File: config.mk
export PLATFORM = ihp-sg13g2
export DESIGN_NAME = scalar_wb_sequencer
export DESIGN_NICKNAME = d
export VERILOG_FILES = /design/src/rtl/scalar_wb_sequencer.sv
export SDC_FILE = /design/constraint.sdc
export NUM_CORES = 1
export LEC_CHECK = 0
export BUFFER_PORTS_ARGS = -buffer_cell sg13g2_buf_2
export CORE_MARGIN = 20
export CORE_UTILIZATION = 52
export CTS_BUF_LIST = sg13g2_buf_8
export DETAILED_ROUTE_END_ITERATION = 7
export GPL_TIMING_DRIVEN = 0
export MAX_ROUTING_LAYER = Metal4
export PLACE_DENSITY = 0.78
export SLEW_MARGIN = 20
export SYNTH_ARGS = -nofsm -noshare
export SYNTH_HDL_FRONTEND = slang
export SYNTH_SLANG_ARGS = --single-unit
File: constraint.sdc
create_clock -name clk -period 1.3 [get_ports clk]
set_input_delay 0.13 -clock clk [delete_from_list [all_inputs] [get_ports clk]]
set_output_delay 0.13 -clock clk [all_outputs]
set_load 0.03 [all_outputs]
File: src/rtl/scalar_wb_sequencer.sv
// Scalar register-file write-back sequencer: ALU/LSU merge, LSU result FIFO, busy scoreboard.
// Optional statistics counters are enabled with `define SCALAR_WB_STATS_EN.
module scalar_wb_sequencer #(
  parameter int DATA_WIDTH = 32,
  parameter int FIFO_DEPTH = 4,
  parameter int NUM_REGS   = 32
) (
  input  logic                  clk,
  input  logic                  reset_n,
  input  logic                  flush,
  input  logic                  issue_valid,
  input  logic [4:0]            issue_rd,
  input  logic                  alu_valid,
  input  logic [4:0]            alu_rd,
  input  logic [DATA_WIDTH-1:0] alu_data,
  input  logic                  lsu_valid,
  output logic                  lsu_ready,
  input  logic [4:0]            lsu_rd,
  input  logic [DATA_WIDTH-1:0] lsu_data,
  input  logic [4:0]            chk_rs1,
  input  logic [4:0]            chk_rs2,
  input  logic [4:0]            chk_rd,
  output logic                  hazard,
  output logic [NUM_REGS-1:0]   busy_mask,
  output logic                  wb_valid,
  output logic [4:0]            wb_rd,
  output logic [DATA_WIDTH-1:0] wb_data
`ifdef SCALAR_WB_STATS_EN
  ,
  output logic [15:0]           stat_lsu_blocked,
  output logic [15:0]           stat_fifo_full
`endif
);

  localparam int PTR_W = $clog2(FIFO_DEPTH);
  localparam int CNT_W = PTR_W + 1;

  logic [4:0]            fifo_rd_mem   [FIFO_DEPTH];
  logic [DATA_WIDTH-1:0] fifo_data_mem [FIFO_DEPTH];
  logic [PTR_W-1:0]      wr_ptr, rd_ptr;
  logic [CNT_W-1:0]      count;
  logic                  full, empty;
  logic                  push, pop, alu_sel;

  logic                  sel_valid_p0;
  logic [4:0]            sel_rd_p0;
  logic [DATA_WIDTH-1:0] sel_data_p0;
  logic [NUM_REGS-1:0]   busy_next;

  function automatic logic [15:0] sat_inc16(input logic [15:0] v);
    return (v == 16'hFFFF) ? v : v + 16'd1;
  endfunction

  assign full      = (count == CNT_W'(FIFO_DEPTH));
  assign empty     = (count == '0);
  assign lsu_ready = !full && !flush;

  // p0: arbitration and scoreboard update
  always_comb begin
    alu_sel      = alu_valid && (alu_rd != 5'd0) && !flush;
    pop          = !alu_sel && !empty && !flush;
    // rd==0 completes the handshake but is never stored, so every FIFO entry is a real write
    push         = lsu_valid && lsu_ready && (lsu_rd != 5'd0);
    sel_valid_p0 = alu_sel || pop;
    sel_rd_p0    = alu_sel ? alu_rd : fifo_rd_mem[rd_ptr];
    sel_data_p0  = alu_sel ? alu_data : fifo_data_mem[rd_ptr];

    busy_next = busy_mask;
    if (sel_valid_p0)
      busy_next[sel_rd_p0] = 1'b0;
    // a newly issued producer outranks a retiring write to the same register
    if (issue_valid && (issue_rd != 5'd0))
      busy_next[issue_rd] = 1'b1;
    busy_next[0] = 1'b0;
    if (flush)
      busy_next = '0;
  end

  always_ff @(posedge clk) begin
    if (push) begin
      fifo_rd_mem[wr_ptr]   <= lsu_rd;
      fifo_data_mem[wr_ptr] <= lsu_data;
    end
  end

  always_ff @(posedge clk or negedge reset_n) begin
    if (!reset_n) begin
      wr_ptr <= '0;
      rd_ptr <= '0;
      count  <= '0;
    end else if (flush) begin
      wr_ptr <= '0;
      rd_ptr <= '0;
      count  <= '0;
    end else begin
      if (push) wr_ptr <= wr_ptr + PTR_W'(1);
      if (pop)  rd_ptr <= rd_ptr + PTR_W'(1);
      case ({push, pop})
        2'b10:   count <= count + CNT_W'(1);
        2'b01:   count <= count - CNT_W'(1);
        default: count <= count;
      endcase
    end
  end

  // p1: registered write port and scoreboard
  always_ff @(posedge clk or negedge reset_n) begin
    if (!reset_n) begin
      wb_valid  <= 1'b0;
      wb_rd     <= '0;
      wb_data   <= '0;
      busy_mask <= '0;
    end else begin
      wb_valid  <= sel_valid_p0;
      busy_mask <= busy_next;
      if (sel_valid_p0) begin
        wb_rd   <= sel_rd_p0;
        wb_data <= sel_data_p0;
      end
    end
  end

  assign hazard = ((chk_rs1 != 5'd0) && busy_mask[chk_rs1]) ||
                  ((chk_rs2 != 5'd0) && busy_mask[chk_rs2]) ||
                  ((chk_rd  != 5'd0) && busy_mask[chk_rd]);

`ifdef SCALAR_WB_STATS_EN
  always_ff @(posedge clk or negedge reset_n) begin
    if (!reset_n) begin
      stat_lsu_blocked <= '0;
      stat_fifo_full   <= '0;
    end else if (flush) begin
      stat_lsu_blocked <= '0;
      stat_fifo_full   <= '0;
    end else begin
      if (alu_sel && !empty)
        stat_lsu_blocked <= sat_inc16(stat_lsu_blocked);
      if (lsu_valid && !lsu_ready)
        stat_fifo_full <= sat_inc16(stat_fifo_full);
    end
  end
`endif

endmodule

Yosys cells after proc, flatten, opt, wreduce, memory -nomap -nowiden

Memory sizes are Yosys's and may differ from the RTL's.
Cells that the tools add are included.

Bits in latches: 0
Output and inout bits: 72
Memory bits (writable): 148
Input port bits: 100
Word-level logic and storage cells: 79
Memory bits (read-only): 0
Register bits: 77
Memories: 2

Memories:

| memory        | depth | bits a word | read ports | clocked after memory_dff | write ports | line | source |
|---|---|---|---|---|---|---|---|
| fifo_data_mem | 4     | 32          | 1          | 0                        | 1           | 39   | `logic [DATA_WIDTH-1:0] fifo_data_mem [FIFO_DEPTH];` |
| fifo_rd_mem   | 4     | 5           | 1          | 0                        | 1           | 38   | `logic [4:0] fifo_rd_mem [FIFO_DEPTH];` |

Reductions and logical operators: 30
Order comparisons: 7
Bitwise logic cells: 3
Shifts and indexed selects: 0
Mux-type cells: 23
$mul: 0
Divide/modulo/power cells: 0
$add $sub $neg: 4
Equality and inequality tests: 3

Operator list:

| operator                                                                             | number |
|---|---|
| 32-bit 2-to-1 mux                                                                    | 4 |
| 32-bit bitwise AND                                                                   | 1 |
| 32-bit NOT                                                                           | 1 |
| 32-bit bitwise OR                                                                    | 1 |
| 5-bit by 6-bit < comparator with 1-bit output (second input constant)                | 5 |
| 5-bit nonzero test                                                                   | 6 |
| 1-bit binary-select mux with 5-bit select                                            | 3 |
| 1-bit logical AND                                                                    | 13 |
| 1-bit demux with 5-bit select                                                        | 2 |
| 5-bit by 1-bit greater-or-equal comparator with 1-bit output (second input constant) | 2 |
| 2-bit 2-to-1 mux                                                                     | 4 |
| 1-bit 2-to-1 mux                                                                     | 7 |
| 3-bit one-hot mux with 2 select lines                                                | 1 |
| 5-bit 2-to-1 mux                                                                     | 1 |
| 2-bit by 1-bit adder with 2-bit output (second input constant)                       | 2 |
| 1-bit zero test                                                                      | 4 |
| 2-bit nonzero test                                                                   | 2 |
| 3-bit by 1-bit adder with 3-bit output (second input constant)                       | 1 |
| 3-bit equality test (second input constant)                                          | 1 |
| 3-bit zero test                                                                      | 1 |
| 1-bit logical OR                                                                     | 3 |
| 3-bit 2-to-1 mux                                                                     | 1 |
| 3-bit nonzero test                                                                   | 1 |
| 3-bit by 1-bit subtractor with 3-bit output (second input constant)                  | 1 |
| other kinds (2)                                                                      | 2 |

Longest topological paths before layout

Depth after elaboration: 14
Gate-level depth with buffers: 10
Gate-level depth less buffers: 6

Worst setup path after synthesis

OpenSTA, ideal clock, no wires.

Path kind: input to output
From: input port chk_rd[0]
To: output port hazard
Arrival: 1.255 ns
Stages: 7
Required time: 1.170 ns
Setup slack: -0.085 ns
Buffers on the path: 1
Path through: buf_1 > mux4_1 > nor2b_1 > a21oi_1 > a21oi_1 > a221oi_1 > nand4_1

Longest elaborated chain between the ends: 4
Elaborated cells between the ends (all ways): 5
Classes of those cells: 2 x mux; 3 x reduce/logical

RTL lines:

| what                                      | line | source |
|---|---|---|
| start, declared                           | 22   | `input logic [4:0] chk_rd,` |
| 1-bit binary-select mux with 5-bit select | 125  | `((chk_rd != 5'd0) && busy_mask[chk_rd]);` |
| 1-bit 2-to-1 mux (implied by the code)    | 125  |  |
| 1-bit logical AND *                       | 125  |  |
| 1-bit logical OR *                        | 124  | `((chk_rs2 != 5'd0) && busy_mask[chk_rs2]) \|\|` |
| end, declared                             | 23   | `output logic hazard,` |

Mark *: on every way between the ends. The rest lies on a longest branch, timed or not. The select of a mux whose other input is x is not followed.

Final worst setup path

From: register count[1]
To: memory fifo_data_mem[0][17]

Longest elaborated chain between the ends: 7

RTL lines:

| what                                   | line | source |
|---|---|---|
| start, declared                        | 41   | `logic [CNT_W-1:0] count;` |
| start signal, assigned                 | 99   | `2'b10: count <= count + CNT_W'(1);` |
| start signal, assigned                 | 100  | `2'b01: count <= count - CNT_W'(1);` |
| start signal, assigned                 | 101  | `default: count <= count;` |
| 3-bit equality test                    | 54   | `assign full = (count == CNT_W'(FIFO_DEPTH));` |
| 1-bit zero test                        | 56   | `assign lsu_ready = !full && !flush;` |
| 1-bit logical AND                      | 56   |  |
| 1-bit logical AND (2 in series)        | 63   | `push = lsu_valid && lsu_ready && (lsu_rd != 5'd0);` |
| 1-bit 2-to-1 mux                       | 80   | `if (push) begin` |
| 1-bit 2-to-1 mux (implied by the code) | 82   | `fifo_data_mem[wr_ptr] <= lsu_data;` |
| end, declared                          | 39   |  |

Every way passes these cells.

==> impl_metrics.tcl <==
set metrics [dict create \
    cp-end-kind "register" \
    die_h_um 237 \
    synth_comb_area_leader "multiplexers" \
    htree_levels 2 \
    track_usage_pct 14.8 \
    drv_fanout 0 \
    whs_ns 0.0151 \
    first_global_vias 8919 \
    critPathCapture "fifo_data_mem[0][17]" \
    grt_pass1_wl_um 68300 \
    seqPwrFrac_pct 61.4 \
    yosysTopAreaCell "dfrbpq_1" \
    grt_max_degree 9 \
    io_pins 172 \
    cap_viol_max_count 0 \
    mostFrequentLayoutCells "202 x dfrbpq_1, 180 x buf_2, 155 x mux2_1" \
    setup_slack_ns -0.155 \
    numPortBuffers 158 \
    synth_area_per_cell_um2 23.2 \
    grt_use_metal4_pct 0.659 \
    relSlewSlack_pct 86.5 \
    violations "setup timing" \
    worst_pin_slew_ns 0.338 \
    wl_um 49500 \
    hold_viol 0 \
    rows 51 \
    drc_errors 0 \
    cp_slowest_stage_delay_ns 0.20 \
    cp.arrival_ns 1.60 \
    diodes 0 \
    clockBufferDepth 3 \
    rsz0062_at_grt "true" \
    crit_slowest_cell "dfrbpq_2" \
    clock_latency_ns 0.28 \
    finalNetCount 1477 \
    r2r_setup_slack_ns -0.16 \
    peakVddDrop_v 0.00761 \
    path_max_fanout 8 \
    metal3_usage_pct 16.8 \
    cts.clk_slew.worst_paths_ns 0.04 \
    maxSlewViolCount 0 \
    muxShareOfSynthArea_pct 25.5 \
    start_util_pct 53.1 \
    routedWlPerCell_um 36.0 \
    grt_antenna_before_repair 0 \
    swShare_pct 20.7 \
    areaGrowthSynthToFinish_pct 34.0 \
    ys_ff_latch 224 \
    final_common_cell "dfrbpq_1" \
    clkSinkCount 224 \
    status "finished, violations left" \
    taps 0 \
    crit_required_ns 1.45 \
    power_uw 19300 \
    r2r-end "fifo_data_mem[0][17]" \
    nFillCells 1483 \
    critPathLaunchType "register" \
    tns_ns -12.64 \
    place_area_mm2 0.0231 \
    first_pass_iters 5 \
    period_share_pct 112 \
    core_region_area_mm2 0.0378 \
    synthFlopType "dfrbpq_1" \
    yosys_warnings 1 \
    period_minus_slack_ns 1.46 \
    hpwl_um 33900 \
    synthSimpleGateAreaFrac_pct 7.57 \
    via_count 8675 \
    design_area_mm2 0.0269 \
    clock.fmax_mhz 687 \
    worst_clock_skew_ns 0.0114 \
    gp_congestion 0.657 \
    pwr_density_cell_mw_per_mm2 717 \
    multi_input_area_mm2 0.00834 \
    synth-compound-area-share_pct 7.73 \
    drt-initial-drc-count 553 \
    syn_inst 865 \
    power_frac_comb_pct 19.9 \
    switchingPower_uw 3990 \
    synth.area.top_cells "dfrbpq_1 55%, mux2_1 14%, mux4_1 12%, a21oi_1 3.5%, o21ai_1 3.2%" \
    crit_chain "inv_1, a21o_1, nor2_2, buf_8, nand2b_2, buf_1, nor2_2, buf_8, buf_16, buf_16, buf_16, mux2_1" \
    drt.antenna.violating_nets 0 \
    use_metal2_pct 26.4 \
    cts_tree "built" \
    cts-root-buf "buf_8" \
    synth_seq_area_share_pct 54.6 \
    crit_path_start "count[1]" \
    vias_per_cell 6.31 \
    reg2regPathDepth 12 \
    cts_buffers 33 \
    p_int_uw 15300 \
    synthXorXnorAreaFrac_pct 0.144 \
    yosys.cell_types.count 36 \
    grt-busiest-layer "Metal2" \
    fp.dieW_um 237 \
    drive_above_1_share_pct 26.3 \
    synth.top_cell.area_share_pct 54.6 \
    grt_remaining_overflow 0 \
    dieArea_mm2 0.0560 \
    register_area_mm2 0.0110 \
    hold_class "primary input to register" \
    worst_path_most_repeated_cell "buf_16" \
    clockPowerShare_pct 18.7 \
    syn_area_mm2 0.0201 \
    setup_viol 150 \
    crit_type "register to register" \
    p_leak_uw 0.947 \
    r2r_start "count[1]" \
]
-- worst min path at each step --
stage / start / to / slack [ns] / depth (start not counted)
floorplan: reset_n / busy_mask[10] / 0.23 / 0
finish: alu_data[23] / wb_data[23] / 0.02 / 3
detailed placement: alu_data[27] / wb_data[27] / 0.29 / 3
global placement: alu_data[29] / wb_data[29] / 0.29 / 3
global route: alu_data[12] / wb_data[12] / 0.0001 / 3
CTS: alu_data[27] / wb_data[27] / 0.0009 / 3
-- metrics by stage --
stage          std cells  setup WS (ns)  utilization, %
2_1_floorplan       1012         0.0188               -
3_3_place_gp        1170         -0.156            59.8
6_report            1375         -0.155            71.2
4_1_cts             1349         -0.116            68.7
3_5_place_dp        1231         -0.892            60.9
5_1_grt             1375         -0.211            71.2
-- area by class of cell --
type | count | share of cell area, %
Inverter | 6 | 0.121
Buffer | 64 | 4.77
Clock buffer | 33 | 2.89
Timing Repair Buffer | 337 | 16.4
Multi-Input combinational cell | 562 | 30.9
Sequential cell | 224 | 40.9
Tie cell | 149 | 4.01
-- synth_stat cells (2+ instances only) --
library cell and number:
a21o_1 6, a21oi_1 78, a21oi_2 3, a221oi_1 2, a22oi_1 5, and2_1 37
buf_1 36, buf_2 13, buf_4 8, buf_8 13, dfrbpq_1 224, inv_1 6
mux2_1 155, mux4_1 61, nand2_1 72, nand2b_1 7, nand2b_2 2, nand3_1 8
nand3b_1 6, nor2_1 22, nor2b_1 9, nor3_1 5, o21ai_1 71, or2_1 3
xnor2_1 2
-- kinds of logic after synthesis --
group | Yosys count
flops | 224
mux | 216
simple gates | 179
compound gates | 165
buf+inv | 77
xor+xnor | 2
other cells | 2
-- per-layer routing --
layer / wire, um / vias up
Metal1: - / 4264
Metal3: 20800 / 295
Metal5: 0 / -
Metal2: 26400 / 4116
Metal4: 2330 / 0
-- registers in the layout, indices dropped and copies added, names as in the netlist --
signal / flops
wb_data: 32
wb_rd: 5
fifo_data_mem: 128
busy_mask: 31
wr_ptr: 2
fifo_rd_mem: 20
wb_valid: 1
rd_ptr: 2
count: 3
-- power by group through the flow --
stage	clock network, uW	logic [uW]	registers [uW]
2_1_floorplan	0	2010	12000
3_3_place_gp	0	3020	11800
3_5_place_dp	0	3170	11900
4_1_cts	3560	3610	11800
5_1_grt	3820	4090	12000
6_report	3610	3860	11900
-- worst max-delay path, delay by kind of cell (launching register included) --
| kind | cells | cell delay (ns) |
|---|---|---|
| buf+inv | 7 | 0.55 |
| simple gates | 3 | 0.23 |
| flops | 1 | 0.20 |
| mux | 1 | 0.17 |
| compound gates | 1 | 0.16 |
-- repair_timing --
action	4_1_cts	5_1_grt
setup buffers	92	38
resized for setup	180	86
pin swaps	44	59
hold buffers	0	7
setup endpoints to repair	217	209
endpoints found under the hold margin	0	7
(Power assumes the default switching activity.)
